**src/rtl/ahb_bridge_arbiter.sv**
```systemverilog
`default_nettype none
// ============================================================================
// Module   : ahb_bridge_arbiter
// Brief    : Round-robin arbiter sharing the AHB-to-APB bridge slave port
//            among NUM_MASTERS requesters; sequences address then data phase.
//            Optional data-phase watchdog enabled by defining ARB_TIMEOUT_EN.
// Revision : 1.0 - initial release
// ============================================================================
module ahb_bridge_arbiter #(
    parameter int NUM_MASTERS = 4,
    parameter int AW          = 32,
    parameter int DW          = 32,
    parameter int MAX_HOLD    = 8,
    parameter int TIMEOUT_CYC = 64
) (
    input  logic                      Hclk,
    input  logic                      Hreset,
    input  logic [NUM_MASTERS-1:0]    m_req,
    input  logic [NUM_MASTERS-1:0]    m_write,
    input  logic [NUM_MASTERS*AW-1:0] m_addr,
    input  logic [NUM_MASTERS*DW-1:0] m_wdata,
    output logic [NUM_MASTERS-1:0]    m_grant,
    output logic [NUM_MASTERS-1:0]    m_done,
    output logic [NUM_MASTERS-1:0]    m_err,
    output logic [DW-1:0]             m_rdata,
    output logic [1:0]                Htrans,
    output logic                      Hwrite,
    output logic [AW-1:0]             Haddr,
    output logic [DW-1:0]             Hwdata,
    output logic                      Hreadyin,
    input  logic                      Hreadyout,
    input  logic [1:0]                Hresp,
    input  logic [DW-1:0]             Hrdata
);

    localparam int OW = (NUM_MASTERS > 1) ? $clog2(NUM_MASTERS) : 1;
    localparam int HW = $clog2(MAX_HOLD + 1);

    localparam logic [1:0] ST_IDLE = 2'd0;
    localparam logic [1:0] ST_ADDR = 2'd1;
    localparam logic [1:0] ST_DATA = 2'd2;

    localparam logic [1:0] HTRANS_IDLE   = 2'b00;
    localparam logic [1:0] HTRANS_NONSEQ = 2'b10;
    localparam logic [1:0] HRESP_ERROR   = 2'b01;

    localparam logic [OW:0]   NUM_M_W    = (OW + 1)'(NUM_MASTERS);
    localparam logic [OW-1:0] LAST_M     = OW'(NUM_MASTERS - 1);
    localparam logic [HW-1:0] MAX_HOLD_W = HW'(MAX_HOLD);

    logic [1:0]    state;
    logic [OW-1:0] owner;
    logic [OW-1:0] rr_ptr;
    logic [HW-1:0] hold_cnt;

    logic [OW-1:0] owner_succ;
    logic [OW-1:0] arb_base;
    logic [OW-1:0] arb_idx;
    logic [OW-1:0] sel_idx;
    logic [OW:0]   cand;
    logic          arb_valid;
    logic          xfer_ok;
    logic          timeout_hit;
    logic          keep_owner;
    logic          release_owner;
    logic          start_new;

    assign owner_succ = (owner == LAST_M) ? '0 : owner + OW'(1);

    // On release the search starts just past the outgoing owner, so that
    // requesters raised in the completion cycle compete fairly.
    assign arb_base = (state == ST_DATA) ? owner_succ : rr_ptr;

    always_comb begin
        arb_valid = 1'b0;
        arb_idx   = '0;
        cand      = '0;
        for (int i = 0; i < NUM_MASTERS; i++) begin
            cand = {1'b0, arb_base} + (OW + 1)'(i);
            if (cand >= NUM_M_W) begin
                cand = cand - NUM_M_W;
            end
            if (!arb_valid && m_req[cand[OW-1:0]]) begin
                arb_valid = 1'b1;
                arb_idx   = cand[OW-1:0];
            end
        end
    end

    assign xfer_ok       = (state == ST_DATA) && Hreadyout;
    assign keep_owner    = xfer_ok && m_req[owner] && (hold_cnt < MAX_HOLD_W);
    assign release_owner = (xfer_ok && !keep_owner) || timeout_hit;
    assign start_new     = ((state == ST_IDLE) || release_owner) && arb_valid;
    assign sel_idx       = keep_owner ? owner : arb_idx;

`ifdef ARB_TIMEOUT_EN
    localparam int            TW      = $clog2(TIMEOUT_CYC + 1);
    localparam logic [TW-1:0] TO_LAST = TW'(TIMEOUT_CYC - 1);

    logic [TW-1:0] to_cnt;

    // Counts consecutive stalled data-phase cycles; any ready or phase change clears it.
    always_ff @(posedge Hclk or posedge Hreset) begin
        if (Hreset) begin
            to_cnt <= '0;
        end else if ((state != ST_DATA) || Hreadyout) begin
            to_cnt <= '0;
        end else begin
            to_cnt <= to_cnt + TW'(1);
        end
    end

    assign timeout_hit = (state == ST_DATA) && !Hreadyout && (to_cnt == TO_LAST);
`else
    logic unused_timeout_cfg;

    assign unused_timeout_cfg = ^TIMEOUT_CYC;
    assign timeout_hit        = 1'b0;
`endif

    always_ff @(posedge Hclk or posedge Hreset) begin
        if (Hreset) begin
            state    <= ST_IDLE;
            owner    <= '0;
            rr_ptr   <= '0;
            hold_cnt <= '0;
            m_grant  <= '0;
            m_done   <= '0;
            m_err    <= '0;
            m_rdata  <= '0;
            Htrans   <= HTRANS_IDLE;
            Hwrite   <= 1'b0;
            Haddr    <= '0;
            Hwdata   <= '0;
            Hreadyin <= 1'b0;
        end else begin
            m_done <= '0;
            m_err  <= '0;

            if (xfer_ok) begin
                m_done[owner] <= 1'b1;
                if (Hresp == HRESP_ERROR) begin
                    m_err[owner] <= 1'b1;
                end
                if (!Hwrite) begin
                    m_rdata <= Hrdata;
                end
            end

            if (timeout_hit) begin
                m_err[owner] <= 1'b1;
            end

            if (release_owner) begin
                rr_ptr <= owner_succ;
            end

            if (keep_owner || start_new) begin
                state    <= ST_ADDR;
                owner    <= sel_idx;
                m_grant  <= NUM_MASTERS'(1) << sel_idx;
                Htrans   <= HTRANS_NONSEQ;
                Hwrite   <= m_write[sel_idx];
                Haddr    <= m_addr[sel_idx*AW +: AW];
                Hreadyin <= 1'b1;
                hold_cnt <= keep_owner ? hold_cnt + HW'(1) : HW'(1);
            end else if (release_owner) begin
                state    <= ST_IDLE;
                m_grant  <= '0;
                Htrans   <= HTRANS_IDLE;
                Hreadyin <= 1'b0;
                hold_cnt <= '0;
            end else if (state == ST_ADDR) begin
                state  <= ST_DATA;
                Htrans <= HTRANS_IDLE;
                Hwdata <= m_wdata[owner*DW +: DW];
            end
        end
    end

endmodule
`default_nettype wire

```
**config.mk**
```make
export PLATFORM = ihp-sg13g2
export DESIGN_NAME = ahb_bridge_arbiter
export DESIGN_NICKNAME = d
export VERILOG_FILES = /design/src/rtl/ahb_bridge_arbiter.sv
export SDC_FILE = /design/constraint.sdc
export NUM_CORES = 1
export LEC_CHECK = 0
export ABC_AREA = 1
export BUFFER_PORTS_ARGS = -buffer_cell sg13g2_buf_4
export CAP_MARGIN = 25
export CORE_UTILIZATION = 25
export CTS_CLUSTER_DIAMETER = 40
export DETAILED_ROUTE_END_ITERATION = 10
export GPL_TIMING_DRIVEN = 0
export HOLD_SLACK_MARGIN = 0.02
export PLACE_DENSITY = 0.49
export SLEW_MARGIN = 5
export SYNTH_ARGS = -nofsm -noshare
export SYNTH_HDL_FRONTEND = slang
export SYNTH_SLANG_ARGS = --single-unit
export TNS_END_PERCENT = 1
```
**constraint.sdc**
```tcl
create_clock -name Hclk -period 2.2 [get_ports Hclk]
set_input_delay 0 -clock Hclk [delete_from_list [all_inputs] [get_ports Hclk]]
set_output_delay 0 -clock Hclk [all_outputs]
set_load 0.005 [all_outputs]
```
==> metrics.txt, run 1 <==
worst-path cell chain=buf_8 -> nand3_1 -> buf_4 -> nand2_2 -> nand2_1 -> nand2_2 -> nand3_1 -> nand3_1 -> buf_4 -> nand3_1 -> nand3_1 -> nand2_2 -> buf_8 -> buf_8 -> buf_2 -> buf_4 -> buf_4 -> nand3_1 -> nand3_1 -> nor2b_1 -> nor2_2; IO buf count=slightly above 400; H-tree Lvls=5; die height=256.7 um; Starting Density=between 20 and 30%; largest net degree at the start of global routing=17; WL Metal2=25.99 mm; CP max FO=8; Core Box Area=between 0.04 and 0.05 mm2; Crit. End Element=flip-flop; worst skew pair latency=approximately 0.37 ns; routed len/inst=33.58 um; crit path DAT=about 2.3 ns; CP max stage delay=~0.18 ns; final setup fails=0; Total Die Area=between 0.06 and 0.07 mm2; Yosys Warn Count=1; failing checks=fanout limit; clock root cell=buf_8; ANT cells=0; Max Clock Skew=0.008608 ns; top routing layer in use=Metal5; run status=complete, but fails checks; crit path launch type=flip-flop; sequential area share after synthesis=between 40 and 50%; Syn Area/Cell=15.60 um2; Metal3 WL=25.81 mm; DR iter-0 viols=a little under 400; TritonCTS Buffers=49; cell total after placement=about 1300; die width=between 200 and 300 um; max-fanout violation count=1; Top cell by count, worst path=nand3_1; Tap Cells=0; HPWL after DPL=40.12 mm; actual slew at the worst max-slew pin=~0.29 ns; share of layout cells above drive strength 1=between 30% and 40%; top cell type's share of synthesized area=between 40% and 50%; initial antenna violation count=0; Layout area overhead=99.37%; DRT Pass-1 Iters=5; Core Rows=a little under 60; WL Metal4=1.071 mm; vias per cell=5.490; # DRC=0; final WL=between 50 and 60 mm; synth unique cells=28; clock slew at reported path FFs=around 0.030 ns; RSZ-0062 raised after global routing=true; Crit Path Class=reg -> reg; vias in the first global route=between 9000 and 10000; setup TNS=0 ns; Clock Tree Buf Depth=3; Slowest-stage cell, CP=dfrbpq_1; ANT nets after route=0; syn_nets=between 1000 and 1500; non-filler instance count after layout=between 1500 and 2000; GRT overflow=0; first-pass GRT wire length=about 76 mm; synthesized area=0.01229 mm2; min Tclk post-route=approximately 2.1 ns; via count=8646; Hold WC Path Type=in -> reg; clock sink count=120; Final Util=between 50% and 60%; nets=1870; critical path's top delay family=simple AND/OR/NAND/NOR gates; fraction of the cycle the final worst path needs=between 90% and 100%; Mapped Cells=roughly 790; TritonCTS clock tree=done; max_cap viols=0; relative slew slack=between 80% and 90%; max-slew violations=0; I/O pin count=between 400 and 500; Fmax=0.4832 GHz; main area contributors after synthesis=dfrbpq_1, nand3_1, nor2b_1, mux2_1, nand2_1; WP buf/inv=8; WP data required=about 2.5 ns; total track usage=a little over a tenth; #FFs+latches synth=between 100 and 150; routability congestion estimate=around 0.61; Final Hold Fails=0; post-synth top area cell=dfrbpq_1
cell usage in the layout, fill, tap and decap left out, types with 3 or more instances in the layout:
cell type        n
a21o_1          12
a21oi_1         56
a21oi_2          5
a221oi_1        23
a22oi_1         43
buf_1           84
buf_16          16
buf_2           31
buf_4          422
buf_8           47
dfrbpq_1       118
dlygate4sd3_1  241
inv_1           53
inv_2            3
mux2_1          32
nand2_1         67
nand2_2         24
nand2b_1        15
nand3_1        107
nor2_1          48
nor2_2          14
nor2b_1         72
nor3_1          17
o21ai_1         11
state kept, by name, indices dropped and copies added, names as in the netlist, 2 cells and up:
signal	flops
Haddr	32
Hwdata	32
hold_cnt	4
m_done	4
m_err	4
m_grant	4
m_rdata	32
owner	2
rr_ptr	2
state	2
worst paths after layout:
path	endpoint	slack, ns	start	cells past startpoint
worst min register to register	hold_cnt[2]	0.29	hold_cnt[2]	2
worst max register to register	Haddr[3]	0.13	owner[0]	21
max in group asynchronous	Hwdata[20]	1.31	Hreset	6
min in group asynchronous	m_rdata[8]	0.20	Hreset	4
worst max-delay path	Haddr[3]	0.13	owner[0]	21
worst min-delay path	Haddr[5]	0.03	m_addr[37]	5
cell usage after synthesis:
cell type  instances
nand2_2           21
a21o_1            12
nor2_1            49
a22oi_1           43
nand2_1           70
a21oi_1           56
buf_8              9
mux2_1            32
tielo              1
nor3_1            19
a21oi_2            5
o21ai_1           11
nor2_2            13
nor2b_1           73
buf_2             19
and2_1             1
inv_4              1
nand4_1            2
buf_4              4
nor2b_2            1
inv_1             47
inv_2              2
xnor2_1            2
buf_1             30
nand2b_1          15
a221oi_1          23
dfrbpq_1         120
nand3_1          107
cell type report:
type / instances / area, um2
fill: 2733 / 24010
timing repair buffer: 730 / 10600
sequential: 120 / 5882
multi-input combinational: 555 / 5496
clock buffer: 49 / 1504
buffer: 62 / 684.0
inverter: 50 / 288.5
clock inverter: 8 / 43.55
tie: 1 / 7.258
metrics by stage:
step	worst slack [ns]	cell area, um2	hold slack (ns)
after global placement	0.1260	18260	0.1957
after CTS	0.0001950	24330	0.02359
after floorplan	0.5701	12290	0.1313
after global routing	-0.06470	24500	0.07057
final	0.1303	24500	0.02889
after detailed placement	-0.5600	18800	0.1962
cell families (layout without fill, tap and decap cells):
kind of cell,count (synthesis),after routing,synth area share [%]
muxes,32,32,4.725
and+or+nand+nor,371,371,26.19
AOI/OAI and AO/OA,150,150,13.29
other,1,1,0.05906
xor gates and xnor gates,2,2,0.2362
buffers and inverters,112,899,7.663
DFF,120,120,47.84
worst min-delay path: stages:
cell and delay (ns):
buf_4 0.06, nand3_1 0.04, nand2_1 0.09, nor2_2 0.10
a21oi_1 0.07
layer usage:
layer   up-vias  GRT usage (%)
Metal5        -              0
Metal4        2         0.1577
Metal3      184          17.97
Metal2     4085          24.02
Metal1     4375              -
what timing repair did:
item | 4_1_cts | 5_1_grt
endpoints found under the hold margin | 102 | 1
resized for setup | 19 | 30
hold buffers | 240 | 1
gates cloned | 0 | 0
pin swaps | 1 | 10
endpoints found under the setup margin | 35 | 42
setup buffers | 1 | 3
Power of run 1 is left out: the tool's default activity adds up to more than one toggle a clock period on the data nets, which glitch-free logic cannot reach.
==> run 2: changes to the inputs <==
- CAP_MARGIN: 25 -> default
- REMOVE_ABC_BUFFERS: default -> 1
- SETUP_SLACK_MARGIN: default -> 0.5
==> run 2 against run 1 <==
Effect of this change: the run still ends with fanout limit unresolved; register-to-register slack improved by 0.03 ns; fmax increased by 1.3%; non-clock buffer count increased by 20; first-iteration DRC count unchanged; utilization increased by 1.0 points; sequential share of layout area decreased by 0.47 points; clock skew decreased by 0.0038 ns; setup slack improved by 0.026 ns; clock-buffer cell count unchanged; highest routed layer unchanged.
==> metrics.txt, run 2 (synthesis results as in run 1) <==
fraction of the cycle the final worst path needs=92.88% (was 94.08%); worst skew pair latency=0.37 ns (about the same); Max Clock Skew=0.004768 ns (was 0.008608 ns); Tap Cells=0 (unchanged); nets=1890 (was 1870); DRT Pass-1 Iters=4 (was 5); WL Metal2=24.84 mm (was 25.99 mm); Crit Path Class=reg -> reg (unchanged); largest net degree at the start of global routing=17 (unchanged); WP data required=2.45 ns (about the same); Starting Density=25.33% (unchanged); Fmax=0.4894 GHz (was 0.4832 GHz); crit path launch type=flip-flop (unchanged); Metal4 Resource Use GR=0.2431% (was 0.1577%); Final Hold Fails=0 (unchanged); crit path DAT=2.30 ns (was 2.32 ns); share of layout cells above drive strength 1=36.99% (was 36.19%); relative slew slack=89.10% (was 88.54%); routed len/inst=32.51 um (was 33.58 um); Hold WC Path Type=in -> reg (unchanged); initial antenna violation count=0 (unchanged); GRT Max-Usage Layer=Metal2 (unchanged); I/O pin count=413 (unchanged); Clock Tree Buf Depth=3 (unchanged); actual slew at the worst max-slew pin=0.2734 ns (was 0.2874 ns); die width=256.7 um (unchanged); vias in the first global route=9504 (was 9453); WL Metal4=926 um (was 1.071 mm); GRT overflow=0 (unchanged); Core Rows=58 (unchanged); run status=complete, but fails checks (unchanged); CP max FO=8 (unchanged); area of the multi-input gates=0.005541 mm2 (was 0.005496 mm2); Metal2 usage=22.53% (was 24.02%); die height=256.7 um (unchanged); failing checks=fanout limit (unchanged); H-tree Lvls=5 (unchanged); biggest regs=Haddr (32), Hwdata (32), m_rdata (32) (unchanged); TritonCTS Buffers=49 (unchanged); DR iter-0 viols=386 (unchanged); clock root cell=buf_8 (unchanged); max_cap viols=0 (unchanged); Crit. End Element=flip-flop (unchanged); Placed Area=0.01838 mm2 (was 0.01880 mm2); most frequent cells in the layout=buf_4, dlygate4sd3_1, dfrbpq_1 (unchanged); first-pass GRT wire length=74.96 mm (was 76.22 mm); Metal3 WL=26.09 mm (was 25.81 mm); RSZ-0062 raised after global routing=true (unchanged); # DRC=0 (unchanged); Total Die Area=0.06591 mm2 (unchanged); IO buf count=411 (unchanged); total track usage=10.16% (was 10.40%); via count=8660 (was 8646); register area=0.005886 mm2 (was 0.005882 mm2); TritonCTS clock tree=done (unchanged); ANT cells=0 (unchanged); Final Cell Area=0.02501 mm2 (was 0.02450 mm2); vias per cell=5.429 (was 5.490); max-fanout violation count=1 (unchanged); GR Util Metal3=18.22% (was 17.97%); Filler Cell Count=2623 (was 2733); routability congestion estimate=0.6390 (was 0.6080); Core Box Area=0.04851 mm2 (unchanged); max-slew violations=0 (unchanged); min Tclk post-route=2.043 ns (was 2.070 ns); final WL=51.86 mm (was 52.88 mm); HPWL after DPL=37.85 mm (was 40.12 mm); ANT nets after route=0 (unchanged); clock sink count=120 (unchanged); final setup fails=0 (unchanged); hold_ws=0.07119 ns (was 0.02889 ns); clock slew at reported path FFs=0.03 ns (about the same); Layout area overhead=103.5% (was 99.37%); most common cell after layout, fill and taps aside=buf_4 (unchanged)
[run 2: area by class of cell]
cell class                      instances  area share, %
Clock buffer                           49          6.014
Clock inverter                          8         0.1741
Inverter                               50          1.175
Multi-Input combinational cell        555          22.16
Sequential cell                       120          23.53
Tie cell                                1        0.02902
Timing Repair Buffer                  812          46.92
[run 2: path summary, 6_finish.rpt]
check,slack (ns),startpoint,cells after the start,end
max in group asynchronous,1.25,Hreset,6,Hwdata[5]
max,0.16,owner[0],17,Haddr[23]
max reg2reg,0.16,owner[0],17,Haddr[23]
min in group asynchronous,0.25,Hreset,4,hold_cnt[1]
min,0.07,m_req[3],7,hold_cnt[1]
min reg2reg,0.29,m_grant[2],2,m_grant[2]
[run 2: timing repair]
action | 4_1_cts | 5_1_grt
setup endpoints to repair | 46 | 65
setup buffers | 30 | 10
pin swaps | 20 | 9
hold buffers | 253 | 0
resized for setup | 126 | 11
hold endpoints to repair | 104 | 0
[run 2: critical path: stages (launching register included)]
cell and delay [ns]:
dfrbpq_2 0.23, nand3_1 0.15, nand2_2 0.13, nand2_1 0.08
nand2_2 0.05, nand3_1 0.09, nand3_1 0.06, buf_4 0.10
nand3_1 0.10, nand3_1 0.08, nand2_2 0.09, buf_8 0.11
buf_1 0.12, buf_2 0.15, nand3_1 0.08, nand3_1 0.16
nor2b_1 0.10, nor2_2 0.04
[run 2: per-layer routing]
| metal | up-vias | share of wire (%) |
|---|---|---|
| Metal4 | 4 | 1.8 |
| Metal1 | 4415 | - |
| Metal5 | - | 0.015 |
| Metal3 | 158 | 50 |
| Metal2 | 4083 | 48 |
[run 2: stage by stage]
stage / setup TNS (ns) / worst slack, ns / utilization, % / std cells
3_3_place_gp: -231.81 / -2.262 / 36.27 / 1137
2_1_floorplan: -23.35 / -0.4700 / - / 726
3_5_place_dp: -23.64 / -0.6920 / 37.89 / 1245
5_1_grt: 0 / 0.006254 / 51.55 / 1595
4_1_cts: 0 / 0.2144 / 51.27 / 1585
6_report: 0 / 0.1565 / 51.55 / 1595
Power of run 2 is left out for the same reason.
==> run 3: changes to the inputs <==
- CORE_UTILIZATION: 25 -> 43
- PLACE_DENSITY: 0.49 -> 0.78
==> run 3 against run 2 <==
Effect of this change: non-clock buffer count is 5 higher; highest routed layer unchanged; global-route usage is 9.5 points higher; the flow still finishes with violations (fanout limit); clock-buffer cell count stayed put; utilization is 38 points higher; setup slack lost 0.057 ns; fmax down 2.7%; wire length increased by 25%.
==> metrics.txt, run 3 (synthesis results as in run 1) <==
relative slew slack=87.95% (was 89.10%); hold_ws=0.01844 ns (was 0.07119 ns); Fmax=0.4762 GHz (was 0.4894 GHz); Starting Density=43.86% (was 25.33%); biggest regs=Haddr (32), Hwdata (32), m_rdata (32) (unchanged); DR iter-0 viols=1278 (was 386); share of layout cells above drive strength 1=36.75% (was 36.99%); HPWL after DPL=34.84 mm (was 37.85 mm); WP data required=2.44 ns (was 2.45 ns); largest net degree at the start of global routing=17 (unchanged); most frequent cells in the layout=buf_4, dlygate4sd3_1, dfrbpq_1 (unchanged); H-tree Lvls=5 (unchanged); cell total after placement=1246 (was 1245); Crit Path Class=reg -> reg (unchanged); CP max stage delay=0.22 ns (was 0.23 ns); clock sink count=120 (unchanged); DRT Pass-1 Iters=5 (was 4); Final Hold Fails=0 (unchanged); Crit. End Element=flip-flop (unchanged); clock root cell=buf_8 (unchanged); Final Util=89.96% (was 51.55%); non-filler instance count after layout=1600 (was 1595); Layout area overhead=105.1% (was 103.5%); final WL=64.95 mm (was 51.86 mm); vias in the first global route=10090 (was 9504); Final WS setup=0.09982 ns (was 0.1565 ns); die height=204.1 um (was 256.7 um); worst-path cell chain=nand3_1 -> buf_2 -> buf_1 -> nand3_1 -> nand2_2 -> buf_1 -> buf_1 -> nor3_1 -> nor2b_2 -> nand3_1 -> nand2_2 -> buf_8 -> buf_16 -> nor2_2 -> buf_8 -> buf_16 -> nand2_1 -> nand3_1 -> nor2b_1 -> nor2_1 (was nand3_1 -> nand2_2 -> nand2_1 -> nand2_2 -> nand3_1 -> nand3_1 -> buf_4 -> nand3_1 -> nand3_1 -> nand2_2 -> buf_8 -> buf_1 -> buf_2 -> nand3_1 -> nand3_1 -> nor2b_1 -> nor2_2); Core Box Area=0.02802 mm2 (was 0.04851 mm2); worst skew pair latency=0.37 ns (about the same); fraction of the cycle the final worst path needs=95.46% (was 92.88%); Max Clock Skew=0.01092 ns (was 0.004768 ns); crit path DAT=2.34 ns (was 2.30 ns); crit path launch type=flip-flop (unchanged); Slowest-stage cell, CP=dfrbpq_2 (unchanged); routability congestion estimate=0.6145 (was 0.6390); failing checks=fanout limit (unchanged); # DRC=0 (unchanged); run status=complete, but fails checks (unchanged); Hold WC Path Type=in -> async (was in -> reg); Top cell by count, worst path=nand3_1 (unchanged); TritonCTS Buffers=49 (unchanged); min Tclk post-route=2.100 ns (was 2.043 ns); routed len/inst=40.59 um (was 32.51 um); ANT cells=0 (unchanged); GRT overflow=0 (unchanged); actual slew at the worst max-slew pin=0.3022 ns (was 0.2734 ns); via count=10460 (was 8660); final setup fails=0 (unchanged); TritonCTS clock tree=done (unchanged); die width=204.1 um (was 256.7 um); I/O pin count=413 (unchanged); most common cell after layout, fill and taps aside=buf_4 (unchanged); nets=1895 (was 1890); initial antenna violation count=0 (unchanged); total track usage=19.65% (was 10.16%); CP max FO=6 (was 8); post-place setup slack=-0.8980 ns (was -0.6920 ns); IO buf count=411 (unchanged); Clock Tree Buf Depth=3 (unchanged); Tap Cells=0 (unchanged); first-pass GRT wire length=89.00 mm (was 74.96 mm); max-slew violations=0 (unchanged); max_cap viols=0 (unchanged); RSZ-0062 raised after global routing=true (unchanged); clock slew at reported path FFs=0.03 ns (about the same); Total Die Area=0.04164 mm2 (was 0.06591 mm2); Core Rows=44 (was 58); ANT nets after route=0 (unchanged); max-fanout violation count=1 (unchanged); vias per cell=6.538 (was 5.429)
## run 3: per-layer routing
| layer | vias to the layer above | global-route usage (%) | routed length [um] |
|---|---|---|---|
| Metal1 | 4424 | - | - |
| Metal2 | 5030 | 49.30 | 29070 |
| Metal3 | 979 | 28.50 | 27260 |
| Metal4 | 28 | 3.491 | 8459 |
| Metal5 | - | 0.06722 | 159 |
## run 3: worst max-delay path, delay by kind of cell, from the launching register on
kind | cells | cell delay [ns]
buf+inv | 8 | 0.72
flops | 1 | 0.22
simple gates | 12 | 1.03
## run 3: through the flow
step                area, um2  setup TNS (ns)
floorplan               11630          -23.35
global placement        17600         -177.24
detailed placement      18390          -27.84
CTS                     24970               0
global route            25210         -0.3663
finish                  25210               0
## run 3: worst paths after layout
| kind | from | to | slack [ns] | cells after the start |
|---|---|---|---|---|
| worst min register to register | hold_cnt[2] | hold_cnt[2] | 0.29 | 2 |
| max in group asynchronous | Hreset | m_rdata[22] | 1.31 | 6 |
| min in group Hclk | m_req[3] | hold_cnt[1] | 0.07 | 7 |
| worst max-delay path | owner[0] | Haddr[20] | 0.1 | 20 |
| worst max register to register | owner[0] | Haddr[20] | 0.1 | 20 |
| worst min-delay path | Hreset | state[1] | 0.02 | 3 |
## run 3: final cells by class
| cell class | count | area, um2 |
|---|---|---|
| tie | 1 | 7.258 |
| fill | 648 | 2812 |
| timing repair buffer | 817 | 11900 |
| multi-input combinational | 555 | 5583 |
| sequential | 120 | 5886 |
| inverter | 50 | 288.5 |
| clock buffer | 49 | 1504 |
| clock inverter | 8 | 43.55 |
## run 3: timing repair
item                       CTS  global route
gates resized for setup    118            23
pin swaps                   18            15
setup buffers               31            11
setup endpoints to repair   47            62
hold buffers               255             0
hold endpoints to repair   102             0
Power of run 3 is left out for the same reason.
